`src/rtl/imem_loader_pkg.sv`:
```
// Shared types and constants for the IMEM boot loader.
package imem_loader_pkg;

    typedef enum logic [2:0] {
        IDLE,
        HDR_LO,
        HDR_HI,
        DATA,
        CSUM,
        DONE,
        ERR
    } state_t;

    localparam int HDR_BYTES      = 2;
    localparam int BYTES_PER_WORD = 4;
    localparam int COUNT_W        = 8 * HDR_BYTES;

    function automatic logic accepts_bytes(input state_t s);
        return (s == HDR_LO) || (s == HDR_HI) || (s == DATA) || (s == CSUM);
    endfunction

endpackage

```
`src/rtl/imem_loader_byte_packer.sv`:
```
// Packs bytes LSB-first into 32-bit words; emits a registered one-cycle word_valid.
module imem_loader_byte_packer
    import imem_loader_pkg::*;
(
    input  logic        clk,
    input  logic        rst,
    input  logic        i_clear,
    input  logic        i_shift,
    input  logic        i_last,
    input  logic [7:0]  i_byte,
    output logic        o_word_valid,
    output logic [31:0] o_word
);

    logic [23:0] r_shift;

    // r_shift keeps the three most recent bytes; the oldest ends up in [7:0].
    always_ff @(posedge clk or posedge rst) begin
        if (rst) begin
            r_shift      <= '0;
            o_word_valid <= 1'b0;
            o_word       <= '0;
        end else begin
            o_word_valid <= i_shift && i_last;
            if (i_clear) begin
                r_shift <= '0;
            end else if (i_shift) begin
                r_shift <= {i_byte, r_shift[23:8]};
                if (i_last)
                    o_word <= {i_byte, r_shift};
            end
        end
    end

endmodule

```
`src/rtl/imem_loader.sv`:
```
// Boot-time IMEM loader: header + LE words over valid/ready, core held until done.
// Optional build macro IMEM_LOADER_CHECKSUM_EN adds a trailing XOR checksum byte.
module imem_loader
    import imem_loader_pkg::*;
#(
    parameter int DEPTH  = 256,
    parameter int ADDR_W = 8
) (
    input  logic              clk,
    input  logic              rst,
    input  logic              start,
    input  logic              s_valid,
    input  logic [7:0]        s_data,
    output logic              s_ready,
    output logic              imem_we,
    output logic [ADDR_W-1:0] imem_waddr,
    output logic [31:0]       imem_wdata,
    output logic              core_hold,
    output logic              done,
    output logic              err
);

    state_t             r_state;
    logic [COUNT_W-1:0] r_count;
    logic [ADDR_W:0]    r_widx;
    logic [1:0]         r_bidx;
    logic [ADDR_W-1:0]  r_waddr;
    logic               r_done;
    logic               r_err;
    logic               r_hold;
`ifdef IMEM_LOADER_CHECKSUM_EN
    logic [7:0]         r_xor;
`endif

    logic               w_accept;
    logic               w_data_acc;
    logic               w_word_last;
    logic               w_final;
    logic               w_start_ok;
    logic [COUNT_W-1:0] w_hdr_count;
    logic               w_hdr_bad;

    assign s_ready     = accepts_bytes(r_state);
    assign w_accept    = s_valid && s_ready;
    assign w_data_acc  = w_accept && (r_state == DATA);
    assign w_word_last = w_data_acc && (r_bidx == 2'(BYTES_PER_WORD - 1));
    assign w_final     = w_word_last && ((COUNT_W'(r_widx) + COUNT_W'(1)) == r_count);
    assign w_start_ok  = start && ((r_state == IDLE) || (r_state == DONE) || (r_state == ERR));
    assign w_hdr_count = {s_data, r_count[7:0]};
    assign w_hdr_bad   = (w_hdr_count == '0) || (32'(w_hdr_count) > 32'(DEPTH));

    assign imem_waddr  = r_waddr;
    assign core_hold   = r_hold;
    assign done        = r_done;
    assign err         = r_err;

    imem_loader_byte_packer u_byte_packer (
        .clk          (clk),
        .rst          (rst),
        .i_clear      (w_start_ok),
        .i_shift      (w_data_acc),
        .i_last       (w_word_last),
        .i_byte       (s_data),
        .o_word_valid (imem_we),
        .o_word       (imem_wdata)
    );

    // done/core_hold update while sitting in DONE, i.e. one cycle after the
    // final write strobe, so IMEM is settled before the core leaves reset.
    always_ff @(posedge clk or posedge rst) begin
        if (rst) begin
            r_state <= IDLE;
            r_count <= '0;
            r_widx  <= '0;
            r_bidx  <= '0;
            r_waddr <= '0;
            r_done  <= 1'b0;
            r_err   <= 1'b0;
            r_hold  <= 1'b1;
`ifdef IMEM_LOADER_CHECKSUM_EN
            r_xor   <= '0;
`endif
        end else if (w_start_ok) begin
            r_state <= HDR_LO;
            r_count <= '0;
            r_widx  <= '0;
            r_bidx  <= '0;
            r_done  <= 1'b0;
            r_err   <= 1'b0;
            r_hold  <= 1'b1;
`ifdef IMEM_LOADER_CHECKSUM_EN
            r_xor   <= '0;
`endif
        end else begin
`ifdef IMEM_LOADER_CHECKSUM_EN
            if (w_accept && (r_state != CSUM))
                r_xor <= r_xor ^ s_data;
`endif
            case (r_state)
                HDR_LO: begin
                    if (w_accept) begin
                        r_count[7:0] <= s_data;
                        r_state      <= HDR_HI;
                    end
                end
                HDR_HI: begin
                    if (w_accept) begin
                        r_count[15:8] <= s_data;
                        r_widx        <= '0;
                        r_bidx        <= '0;
                        if (w_hdr_bad) begin
                            r_state <= ERR;
                            r_err   <= 1'b1;
                        end else begin
                            r_state <= DATA;
                        end
                    end
                end
                DATA: begin
                    if (w_accept) begin
                        r_bidx <= r_bidx + 2'd1;
                        if (w_word_last) begin
                            r_waddr <= r_widx[ADDR_W-1:0];
                            r_widx  <= r_widx + 1'b1;
                        end
                        if (w_final) begin
`ifdef IMEM_LOADER_CHECKSUM_EN
                            r_state <= CSUM;
`else
                            r_state <= DONE;
`endif
                        end
                    end
                end
                CSUM: begin
`ifdef IMEM_LOADER_CHECKSUM_EN
                    if (w_accept) begin
                        if (s_data == r_xor) begin
                            r_state <= DONE;
                        end else begin
                            r_state <= ERR;
                            r_err   <= 1'b1;
                        end
                    end
`else
                    r_state <= ERR;
                    r_err   <= 1'b1;
`endif
                end
                DONE: begin
                    r_done <= 1'b1;
                    r_hold <= 1'b0;
                end
                ERR: begin
                    r_err  <= 1'b1;
                    r_hold <= 1'b1;
                end
                default: r_state <= IDLE;
            endcase
        end
    end

endmodule
```
`config.mk`:
```
export PLATFORM = ihp-sg13g2
export DESIGN_NAME = imem_loader
export DESIGN_NICKNAME = d
export VERILOG_FILES = /design/src/rtl/imem_loader_pkg.sv /design/src/rtl/imem_loader_byte_packer.sv /design/src/rtl/imem_loader.sv
export SDC_FILE = /design/constraint.sdc
export NUM_CORES = 1
export LEC_CHECK = 0
export ABC_AREA = 1
export BUFFER_PORTS_ARGS = -buffer_cell sg13g2_buf_2
export CAP_MARGIN = 20
export CORE_ASPECT_RATIO = 1.75
export CORE_MARGIN = 20
export CORE_UTILIZATION = 62
export CTS_CLUSTER_DIAMETER = 40
export DETAILED_ROUTE_END_ITERATION = 8
export GPL_TIMING_DRIVEN = 0
export HOLD_SLACK_MARGIN = 0.02
export PLACE_DENSITY = 0.87
export SLEW_MARGIN = 10
export SYNTH_ARGS = -nofsm -noshare
export SYNTH_HDL_FRONTEND = slang
export SYNTH_HIERARCHICAL = 1
export SYNTH_SLANG_ARGS = --single-unit
```
`constraint.sdc`:
```
create_clock -name clk -period 4.1 [get_ports clk]
set_input_delay 0.205 -clock clk [delete_from_list [all_inputs] [get_ports clk]]
set_output_delay 0.205 -clock clk [all_outputs]
set_load 0.01 [all_outputs]
```
==> results of run 1 <==
==> worst max-delay path, delay by kind of cell (launching register included) <==
family	cells	cell delay, ps
buffers and inverters	5	800
and+or+nand+nor	7	1020
DFF	1	230
==> layer usage <==
metal,GRT usage,part of all wire
Metal2,0.2825,0.58
Metal3,0.1113,0.34
Metal4,0.004118,0.082
Metal5,0,0
==> registers in the layout, indices dropped and copies added (netlist names) <==
signal and flops:
imem_waddr 8, u_byte_packer/o_word_valid 1, u_byte_packer/o_word 32, r_state 3, u_byte_packer/r_shift 24, core_hold 1, r_count 16, r_widx 9
done 1, err 1, r_bidx 2
==> cells by family after synthesis <==
group,count (synthesis),share of synthesized area
AOI/OAI and AO/OA,66,0.07661
xor gates and xnor gates,8,0.01442
buffers and inverters,80,0.07098
DFF,98,0.5962
muxes,1,0.002253
and+or+nand+nor,244,0.2395
==> power groups by stage <==
stage                     clock network (mW)  logic [mW]  registers, mW
after floorplan                            0       0.289           1.57
final                                  0.878       0.455           1.57
after global routing                   0.919       0.513           1.58
after CTS                              0.885       0.455           1.57
after detailed placement                   0       0.449           1.58
after global placement                     0       0.409           1.58
==> synthesized netlist by cell type <==
master and n:
buf_4 2, a221oi_1 2, buf_2 5, xnor2_1 7
nor3_2 1, o21ai_1 49, nand3_1 33, nand2_2 9
nor3_1 7, nor2_2 5, buf_8 4, nor4_1 3
nor2_1 23, nor2b_2 1, a21o_1 2, inv_2 2
nand4_1 1, inv_4 3, nand2_1 160, mux2_1 1
dfrbpq_1 98, inv_1 60, buf_1 4, xor2_1 1
a21oi_1 13, nand3b_1 1
==> stage by stage <==
stage,instances,hold slack [ps],power [mW]
after global placement,553,274.4,1.989
after global routing,615,56.92,3.012
after floorplan,497,267.9,1.859
final,615,69.68,2.904
after detailed placement,583,277.5,2.031
after CTS,614,54.76,2.911
==> final cells by class <==
| class | count | area (sq um) |
|---|---|---|
| Fill cell | 526 | 3055 |
| Clock inverter | 14 | 76.20 |
| Multi-Input combinational cell | 319 | 2680 |
| Inverter | 65 | 373.8 |
| Sequential cell | 98 | 4801 |
| Buffer | 15 | 197.8 |
| Timing Repair Buffer | 87 | 733.0 |
| Clock buffer | 17 | 749.3 |
==> final timing paths <==
kind / from / endpoint / slack, ps / depth (start not counted)
max reg2reg: r_state[0]$_DFFE_PP0P_ / u_byte_packer/o_word[20]$_DFFE_PP0P_ / 1930 / 12
max in group asynchronous: rst / u_byte_packer/r_shift[13]$_DFFE_PP0P_ / 3210 / 5
max: r_state[0]$_DFFE_PP0P_ / u_byte_packer/o_word[20]$_DFFE_PP0P_ / 1930 / 12
min in group asynchronous: rst / u_byte_packer/r_shift[7]$_DFFE_PP0P_ / 310 / 3
min reg2reg: u_byte_packer/o_word[4]$_DFFE_PP0P_ / u_byte_packer/o_word[4]$_DFFE_PP0P_ / 290 / 2
min: start / core_hold$_DFFE_PP1P_ / 70 / 2
==> flow_metrics.py, run 1 <==
metrics = {
    "setup_path": {
        "slowest_delay_ps": 230,
        "cell_seen_most_often_among_critical_path_stages": "buf_1",
        "cp_max_stage_cell": "dfrbpq_1",
        "worstSetupPathType": "reg -> reg",
        "timing.critical_path.required_ps": 4280,
        "kind_of_start_point_of_the_critical_path": "flip-flop",
        "cp.arrival_ps": 2350,
        "crit_path_end_kind": "flip-flop",
        "largest_fanout_on_the_critical_path": 8,
        "critical_path.cell_chain": "nand3_1, nor2_2, inv_2, nor2_2, buf_1, buf_1, nand2_2, nor2b_2, buf_8, buf_1, nand2_1, nand2_1",
    },
    "synthesis": {
        "netlist-cell-type-count": 26,
        "post_synthesis_average_cell_area_sq_um": 16.20,
        "synth_fp_nets": 509,
        "post_synth_main_area_contributors": "dfrbpq_1 60%, nand2_1 14%, o21ai_1 5.5%, inv_1 4.1%, nand3_1 3.7%",
        "synth_area_sq_mm": 0.008052,
        "synthesis.instances": 497,
        "seq_area_frac_synth": 0.5962,
        "postSynthRegisterBits": 98,
        "yosys.area.top_type": "dfrbpq_1",
        "yosys.area.top_type_share": 0.5962,
        "synth_warnings": 4,
    },
    "floorplanning": {
        "floorplan_die_area_sq_mm": 0.02406,
        "die-width_microns": 126.2,
        "tap-cell-count": 0,
        "floorplan.initialDensity": 0.6357,
        "placementRows": 39,
        "core-area_sq_mm": 0.01267,
        "num_io_pins": 57,
        "floorplan.die.height_microns": 190.8,
    },
    "power": {
        "power.static_leakage_nw": 261.5,
        "clock_power_share": 0.302,
        "power_density_mw_per_mm2": 302.1,
        "seq_power_share": 0.541,
        "share_comb_of_total_power": 0.157,
        "power.switching_mw": 0.6389,
        "p_int_mw": 2.264,
        "power.ir.vdd_worst_uv": 2129,
        "switching_share": 0.2200,
    },
    "placement": {
        "place_area_sq_mm": 0.008778,
        "gp_congestion": 0.5122,
        "numPortBuffers": 56,
        "dpl_worst_slack_ps": 1959,
        "hpwlAfterDp_microns": 12290,
    },
    "sta": {
        "fin_tns_setup_ps": 0,
        "maxSlewViolCount": 0,
        "clock.fmax_ghz": 0.4598,
        "transition_time_at_the_pin_with_the_least_slew_margin_ps": 237.6,
        "rsz0062_at_grt": "no",
        "post-route-period-util": 0.5305,
        "timing.clock.skew_ps": 8.319,
        "hold_viol_final": 0,
        "min_period_ps": 2175,
        "maxSlewHeadroom": 0.9052,
        "setup-violations-final": 0,
        "fanout_violations": 1,
        "post-route-worst-setup-slack_ps": 1925,
    },
    "clocking": {
        "path_clk_slew_ps": 30,
        "cts_hold_buffers": 0,
        "cts-root-buf": "buf_8",
        "clock_tree.buffer_depth": 2,
        "tritoncts.num_buffers": 17,
        "number_of_post_cts_setup_repair_buffers": 0,
        "htree_levels": 4,
        "cts_resized": 0,
        "tritoncts": "done",
        "tritoncts_num_sinks": 98,
        "insertion_delay_to_the_later_sink_of_the_worst_skew_pair_ps": 300,
    },
    "detailed_routing": {
        "vias_post_dr": 3781,
        "drt_first_pass_iters": 4,
        "routed_wl_per_cell_microns": 25.79,
        "route.layer.metal2.wl_microns": 9197,
        "wl_metal4_microns": 1296,
        "drc_viols": 0,
        "route.final.wire_length_microns": 15860,
        "detail_route.vias_per_cell": 6.148,
        "drt_iter0_markers": 301,
        "metal3WireLength_microns": 5368,
        "ant_nets": 0,
    },
    "finish": {
        "layout_area_growth_over_synthesis_pct": 19.36,
        "fin_util": 0.7588,
        "final_nets": 615,
        "most_common_cell_after_layout_fill_and_taps_aside": "nand2_1",
        "layout.cells.most_common_list": "160 x nand2_1, 98 x dfrbpq_1, 74 x inv_1, 61 x buf_2, 49 x o21ai_1",
        "n_antenna_cell": 0,
        "postLayoutCellArea_sq_mm": 0.009611,
        "final_layout_size_suffix_gt1_frac": 0.1707,
    },
    "min_path": {
        "hp-class": "in -> reg",
    },
    "run_status": {
        "failed_checks": "fanout limit",
        "run_status": "finished, violations left",
    },
    "global_routing": {
        "antenna_violations_before_repair": 0,
        "grt_pass1_vias": 3593,
        "grt_util_all_layers": 0.09389,
        "grt_remaining_overflow": 0,
        "grt_max_degree": 17,
        "grt_pass1_wl_microns": 24700,
    },
    "run": {
        "number_of_max_cap_violations": 0,
    },
}
Power figures use the tool's default switching activity.
==> inputs of run 2 (changes only) <==
--- a/config.mk
+++ b/config.mk
@@ -5,17 +5,17 @@
 export SDC_FILE = /design/constraint.sdc
 export NUM_CORES = 1
 export LEC_CHECK = 0
-export ABC_AREA = 1
+export ABC_AREA = 0
 export BUFFER_PORTS_ARGS = -buffer_cell sg13g2_buf_2
 export CAP_MARGIN = 20
 export CORE_ASPECT_RATIO = 1.75
 export CORE_MARGIN = 20
-export CORE_UTILIZATION = 62
+export CORE_UTILIZATION = 52
 export CTS_CLUSTER_DIAMETER = 40
 export DETAILED_ROUTE_END_ITERATION = 8
 export GPL_TIMING_DRIVEN = 0
 export HOLD_SLACK_MARGIN = 0.02
-export PLACE_DENSITY = 0.87
+export PLACE_DENSITY = 0.78
 export SLEW_MARGIN = 10
 export SYNTH_ARGS = -nofsm -noshare
 export SYNTH_HDL_FRONTEND = slang
==> constraint.sdc (replaced) <==
create_clock -name clk -period 1.9 [get_ports clk]
set_input_delay 0.095 -clock clk [delete_from_list [all_inputs] [get_ports clk]]
set_output_delay 0.095 -clock clk [all_outputs]
set_load 0.01 [all_outputs]
==> run 2 against run 1 <==
Net effect: the flow still finishes with violations (fanout limit); power increased to 2.6 times the previous value; largest cell class unchanged; global-route usage down 1.2 points; first-iteration DRC count down 41%; cell count is 7.2% lower; hold slack lost 35 ps; die area up 18%; critical path depth rose by 2; count of clock-buffer cells in the layout did not move; combinational power increased to 3.3 times the previous value.
==> flow_metrics.py, run 2 <==
metrics = {
    "setup_path": {
        "crit_path_end_kind": "flip-flop",
        "ff2ff_path_depth": 14,
        "timing.critical_path.required_ps": 2080,
        "cp.arrival_ps": 1960,
        "reg2reg_slack_ps": 110,
        "largest_fanout_on_the_critical_path": 8,
        "worstSetupPathType": "reg -> reg",
        "r2r_endpoint": "u_byte_packer/o_word[12]$_DFFE_PP0P_",
        "rr_startpoint": "r_state[2]$_DFFE_PP0P_",
        "kind_of_start_point_of_the_critical_path": "flip-flop",
    },
    "floorplanning": {
        "tap-cell-count": 0,
        "floorplan.die.height_microns": 208.1,
        "num_io_pins": 57,
        "floorplan.initialDensity": 0.5405,
        "die-width_microns": 136.0,
        "placementRows": 43,
        "floorplan_die_area_sq_mm": 0.02830,
        "core-area_sq_mm": 0.01553,
    },
    "clocking": {
        "tritoncts": "done",
        "tritoncts_num_sinks": 98,
        "tritoncts.num_buffers": 17,
        "cts-root-buf": "buf_8",
        "htree_levels": 4,
        "clock_tree.buffer_depth": 2,
        "path_clk_slew_ps": 30,
        "insertion_delay_to_the_later_sink_of_the_worst_skew_pair_ps": 290,
    },
    "synthesis": {
        "yosys.area.top_type": "dfrbpq_1",
        "synth.top_cells.by_count": "98 x dfrbpq_1, 68 x nand2_1, 42 x a21oi_1",
        "synthesis.instances": 437,
        "post_synthesis_average_cell_area_sq_um": 19.20,
        "post_synth_main_area_contributors": "dfrbpq_1 57%, mux2_1 8.9%, nand2_1 5.9%, a21oi_1 4.5%, o21ai_1 4.1%",
        "synth_warnings": 4,
        "netlist-cell-type-count": 37,
        "seq_area_frac_synth": 0.5721,
        "synth_fp_nets": 449,
        "synth.most_common_cell": "dfrbpq_1",
        "postSynthRegisterBits": 98,
        "yosys.area.top_type_share": 0.5721,
        "postSynth.topFlopCell": "dfrbpq_1",
        "synth_area_sq_mm": 0.008392,
    },
    "finish": {
        "layout_top_registers": "u_byte_packer/o_word x32, u_byte_packer/r_shift x24, r_count x16",
        "multiInputGateArea_sq_mm": 0.003163,
        "n_antenna_cell": 0,
        "final_nets": 571,
        "layout_area_growth_over_synthesis_pct": 21.49,
        "most_common_cell_after_layout_fill_and_taps_aside": "dfrbpq_1",
        "largest-register": "u_byte_packer/o_word",
        "largest_reg_flops": 32,
        "final_layout_size_suffix_gt1_frac": 0.1874,
        "layout.cells.most_common_list": "96 x dfrbpq_1, 68 x nand2_1, 61 x buf_2, 44 x buf_1, 42 x a21oi_1",
        "sequential_cell_area_sq_mm": 0.004805,
        "fillCellCount": 735,
        "fin_util": 0.6567,
    },
    "detailed_routing": {
        "ant_nets": 0,
        "route.final.wire_length_microns": 16320,
        "vias_post_dr": 3705,
        "routed_wl_per_cell_microns": 28.59,
        "drc_viols": 0,
        "detail_route.vias_per_cell": 6.489,
        "drt_first_pass_iters": 4,
        "drt_iter0_markers": 177,
    },
    "placement": {
        "gp_congestion": 0.4974,
        "hpwlAfterDp_microns": 12290,
        "numPortBuffers": 56,
    },
    "sta": {
        "maxSlewViolCount": 0,
        "fin_tns_setup_ps": 0,
        "setup-violations-final": 0,
        "min_period_ps": 1790,
        "transition_time_at_the_pin_with_the_least_slew_margin_ps": 313.3,
        "maxSlewHeadroom": 0.8751,
        "fanout_violations": 1,
        "hold_viol_final": 0,
        "timing.clock.skew_ps": 4.015,
        "post-route-period-util": 0.9419,
        "rsz0062_at_grt": "no",
        "clock.fmax_ghz": 0.5588,
    },
    "global_routing": {
        "antenna_violations_before_repair": 0,
        "grt_util_all_layers": 0.08195,
        "grt_pass1_vias": 3626,
        "grt_max_degree": 17,
        "grt_pass1_wl_microns": 25390,
        "grt_remaining_overflow": 0,
    },
    "run_status": {
        "run_status": "finished, violations left",
        "failed_checks": "fanout limit",
    },
    "power": {
        "power.static_leakage_nw": 409.8,
        "power_density_mw_per_mm2": 727.0,
        "power.ir.vdd_worst_uv": 8553,
    },
    "min_path": {
        "holdPathStages": 3,
        "hp-class": "in -> reg",
        "timing.hold.worst.start": "s_valid",
        "min_to": "r_state[1]$_DFFE_PP0P_",
    },
    "run": {
        "number_of_max_cap_violations": 0,
    },
}
==> run 2: cell types whose count changed in the layout (fill, tap and decap cells not counted), moves of 23 or more <==
cell | previous run | this run
nand2b_1 | 0 | 26
nand2_1 | 160 | 68
inv_1 | 74 | 26
mux2_1 | 1 | 41
nand3_1 | 33 | 10
a21oi_1 | 13 | 42
==> run 2: area by class of cell <==
type,count,share of cell area
clock buffers,17,0.07350
flip-flops and latches,98,0.4713
repair buffers,104,0.09468
plain buffers,26,0.03435
multi-input cells,298,0.3102
clock inverters,14,0.007475
inverters,14,0.008542
==> run 2: through the flow <==
step                      hold WS [ps]  instances  instance area [sq um]  worst slack (ps)  total power [mW]
after floorplan                  190.6        437                   8392             377.5             4.894
after global placement           274.6        493                   8900             167.6             5.332
after detailed placement         280.5        533                   9190            -251.2             5.478
after CTS                        21.98        571                  10160            0.9921             7.434
after global routing             30.76        571                  10200             22.07             7.720
final                            34.29        571                  10200             110.4             7.412
==> run 2: how the worst max path moves through the flow <==
| stage | startpoint | endpoint | slack [ps] | depth (start not counted) |
|---|---|---|---|---|
| after global routing | r_state[0]$_DFFE_PP0P_ | u_byte_packer/o_word[12]$_DFFE_PP0P_ | 20 | 13 |
| after CTS | r_state[0]$_DFFE_PP0P_ | u_byte_packer/o_word[7]$_DFFE_PP0P_ | 1 | 14 |
| after floorplan | r_state[1]$_DFFE_PP0P_ | u_byte_packer/o_word[0]$_DFFE_PP0P_ | 380 | 11 |
| after detailed placement | r_state[0]$_DFFE_PP0P_ | u_byte_packer/o_word[15]$_DFFE_PP0P_ | -250 | 14 |
| after global placement | r_state[1]$_DFFE_PP0P_ | u_byte_packer/o_word[16]$_DFFE_PP0P_ | 170 | 11 |
| final | r_state[2]$_DFFE_PP0P_ | u_byte_packer/o_word[12]$_DFFE_PP0P_ | 110 | 14 |
==> run 2: logic make-up (layout without fill, tap and decap cells) <==
group           count (synthesis)  after routing  synth area share
simple gates                  155            155            0.1622
flops                          98             98            0.5721
compound gates                 91             91            0.1033
mux                            42             42           0.09319
buf+inv                        41            175           0.05189
xor+xnor                       10             10           0.01730
==> run 2: power breakdown <==
group          switching [mW]  internal, mW  total, mW
sequential              0.325          3.69       4.01
clock                   0.620          1.28       1.90
combinational           0.748         0.752       1.50
total                    1.69          5.72       7.41
==> run 2: layer usage <==
metal | vias to the layer above | wire length, microns | share of wire | track usage
Metal5 | - | 20 | 0.0012 | 0
Metal4 | 2 | 967 | 0.059 | 0.0008266
Metal3 | 132 | 5792 | 0.35 | 0.1004
Metal2 | 1731 | 9543 | 0.58 | 0.2430
Metal1 | 1840 | - | - | -
==> run 2: critical path, cell delays in order, from the launching register on <==
cell and delay (ps):
dfrbpq_1 190, buf_4 110, buf_4 110, o21ai_1 60
a21o_1 130, buf_4 90, buf_4 100, inv_4 50
buf_1 110, buf_4 130, nand3b_1 80, buf_4 130
buf_8 90, buf_4 120, mux2_1 170
==> run 2: what timing repair did <==
action                     4_1_cts  5_1_grt
setup buffers                    0        1
gates cloned                     0        0
resized for setup               13        6
hold endpoints to repair        10        0
hold buffers                     7        0
setup endpoints to repair       28       24
==> inputs of run 3 (changes only) <==
--- a/config.mk
+++ b/config.mk
@@ -8,14 +8,16 @@
 export ABC_AREA = 0
 export BUFFER_PORTS_ARGS = -buffer_cell sg13g2_buf_2
 export CAP_MARGIN = 20
+export CELL_PAD_IN_SITES_DETAIL_PLACEMENT = 2
+export CELL_PAD_IN_SITES_GLOBAL_PLACEMENT = 2
 export CORE_ASPECT_RATIO = 1.75
 export CORE_MARGIN = 20
-export CORE_UTILIZATION = 52
+export CORE_UTILIZATION = 36
 export CTS_CLUSTER_DIAMETER = 40
 export DETAILED_ROUTE_END_ITERATION = 8
 export GPL_TIMING_DRIVEN = 0
 export HOLD_SLACK_MARGIN = 0.02
-export PLACE_DENSITY = 0.78
+export PLACE_DENSITY_LB_ADDON = 0.1
 export SLEW_MARGIN = 10
 export SYNTH_ARGS = -nofsm -noshare
 export SYNTH_HDL_FRONTEND = slang
==> run 3 against run 2 <==
Net effect: the flow still finishes with violations (fanout limit); power increased by 0.80%; cell count decreased by 0.53%; die area increased by 33%; sequential share of layout area increased by 0.20 points; critical endpoint is now r_state[2]$_DFFE_PP0P_; sequential power about the same; routed wire length increased by 16%; largest power group unchanged; first-iteration DRC count increased by 21%.
==> flow_metrics.py, run 3 (synthesis gave the netlist of run 2 again) <==
metrics = {
    "run_status": {
        "run_status": "finished, violations left",
        "failed_checks": "fanout limit",
    },
    "detailed_routing": {
        "wl_metal4_microns": 406,
        "metal3WireLength_microns": 6967,
        "detail_route.vias_per_cell": 6.408,
        "drt_iter0_markers": 215,
        "drc_viols": 0,
        "drt_first_pass_iters": 4,
        "route.layer.metal2.wl_microns": 11520,
        "route.final.wire_length_microns": 18940,
        "routed_wl_per_cell_microns": 33.34,
        "vias_post_dr": 3640,
        "ant_nets": 0,
    },
    "floorplanning": {
        "floorplan_die_area_sq_mm": 0.03760,
        "die-width_microns": 155.4,
        "tap-cell-count": 0,
        "floorplan.die.height_microns": 242.0,
        "num_io_pins": 57,
        "core-area_sq_mm": 0.02264,
        "floorplan.initialDensity": 0.3706,
        "placementRows": 52,
    },
    "global_routing": {
        "antenna_violations_before_repair": 0,
        "grt_pass1_vias": 3912,
        "grt_util_all_layers": 0.07125,
        "grt_max_degree": 17,
        "grt_pass1_wl_microns": 29200,
        "grt_remaining_overflow": 0,
    },
    "placement": {
        "dpl_worst_slack_ps": -246.3,
        "numPortBuffers": 56,
        "gp_congestion": 0.4787,
        "hpwlAfterDp_microns": 14500,
    },
    "clocking": {
        "tritoncts_num_sinks": 98,
        "path_clk_slew_ps": 30,
        "cts-root-buf": "buf_8",
        "clock_tree.buffer_depth": 2,
        "tritoncts": "done",
        "insertion_delay_to_the_later_sink_of_the_worst_skew_pair_ps": 300,
        "htree_levels": 4,
        "tritoncts.num_buffers": 17,
    },
    "power": {
        "power.ir.vdd_worst_uv": 22430,
        "power_density_mw_per_mm2": 736.0,
        "post-layout-total-power_mw": 7.471,
        "power.static_leakage_nw": 826.6,
    },
    "finish": {
        "fin_util": 0.4483,
        "layout_area_growth_over_synthesis_pct": 20.97,
        "fillCellCount": 1457,
        "layout.cells.most_common_list": "96 x dfrbpq_1, 68 x nand2_1, 62 x buf_2, 44 x buf_1, 42 x a21oi_1",
        "n_antenna_cell": 0,
        "layout_top_registers": "u_byte_packer/o_word x32, u_byte_packer/r_shift x24, r_count x16",
        "largest_reg_flops": 32,
        "largest-register": "u_byte_packer/o_word",
        "final_nets": 568,
        "final_layout_size_suffix_gt1_frac": 0.1866,
        "most_common_cell_after_layout_fill_and_taps_aside": "dfrbpq_1",
    },
    "sta": {
        "clock.fmax_ghz": 0.5736,
        "timing.clock.skew_ps": 3.715,
        "rsz0062_at_grt": "no",
        "post-route-period-util": 0.9176,
        "maxSlewViolCount": 0,
        "fanout_violations": 1,
        "fin_tns_setup_ps": 0,
        "whs_ps": 28.39,
        "maxSlewHeadroom": 0.8699,
        "min_period_ps": 1743,
        "post-route-worst-setup-slack_ps": 156.5,
        "hold_viol_final": 0,
        "transition_time_at_the_pin_with_the_least_slew_margin_ps": 326.2,
        "setup-violations-final": 0,
    },
    "min_path": {
        "hp-class": "in -> reg",
    },
    "setup_path": {
        "timing.critical_path.required_ps": 2080,
        "crit_path_end_kind": "flip-flop",
        "largest_fanout_on_the_critical_path": 8,
        "worstSetupPathType": "reg -> reg",
        "kind_of_start_point_of_the_critical_path": "flip-flop",
        "cp.arrival_ps": 1920,
    },
    "run": {
        "number_of_max_cap_violations": 0,
    },
}
## run 3: per-layer routing
layer / global-route usage / vias to the layer above / part of all wire
Metal1: - / 1838 / -
Metal3: 0.09047 / 50 / 0.37
Metal2: 0.2057 / 1745 / 0.61
Metal4: 0.002797 / 7 / 0.021
Metal5: 0 / - / 0.0022
## run 3: timing repair
item                                    CTS  global route
endpoints found under the setup margin   25            24
setup buffers                             1             0
gates resized for setup                  10             7
endpoints found under the hold margin     8             0
hold buffers                              5             0
## run 3: final timing paths
check | startpoint | to | slack [ps] | cells past startpoint
worst max register to register | r_widx[2]$_DFFE_PP0P_ | r_state[2]$_DFFE_PP0P_ | 160 | 8
worst min register to register | err$_DFFE_PP0P_ | err$_DFFE_PP0P_ | 290 | 2
worst max-delay path | r_widx[2]$_DFFE_PP0P_ | r_state[2]$_DFFE_PP0P_ | 160 | 8
worst min-delay path | s_data[0] | r_count[0]$_DFFE_PP0P_ | 30 | 3
max in group asynchronous | rst | u_byte_packer/o_word[24]$_DFFE_PP0P_ | 1050 | 5
min in group asynchronous | rst | r_count[7]$_DFFE_PP0P_ | 180 | 3
## run 3: power by group
group	internal, mW	switching, mW	total [mW]
clock network	1.28	0.650	1.93
logic	0.752	0.776	1.53
registers	3.68	0.326	4.01
total	5.72	1.75	7.47
## run 3: per-stage QoR
step	cell area [sq um]	instances
3_5_place_dp	9190	533
5_1_grt	10150	568
4_1_cts	10120	569
6_report	10150	568
2_1_floorplan	8392	437
3_3_place_gp	8900	493
## run 3: critical path, stage by stage (launching register included)
cell,delay (ps)
dfrbpq_1,210
buf_16,90
buf_1,160
nand3_1,260
nor2_2,210
mux4_1,180
mux2_1,140
nor4_2,250
or2_1,120
## run 3: final cells by class
| cell class | instances | area, sq um | share of cell area |
|---|---|---|---|
| repair buffers | 101 | 912.6 | 0.08990 |
| clock buffers | 17 | 749.3 | 0.07382 |
| plain buffers | 26 | 359.3 | 0.03539 |
| clock inverters | 14 | 76.20 | 0.007507 |
| flip-flops and latches | 98 | 4805 | 0.4733 |
| inverters | 14 | 87.09 | 0.008579 |
| multi-input cells | 298 | 3163 | 0.3115 |
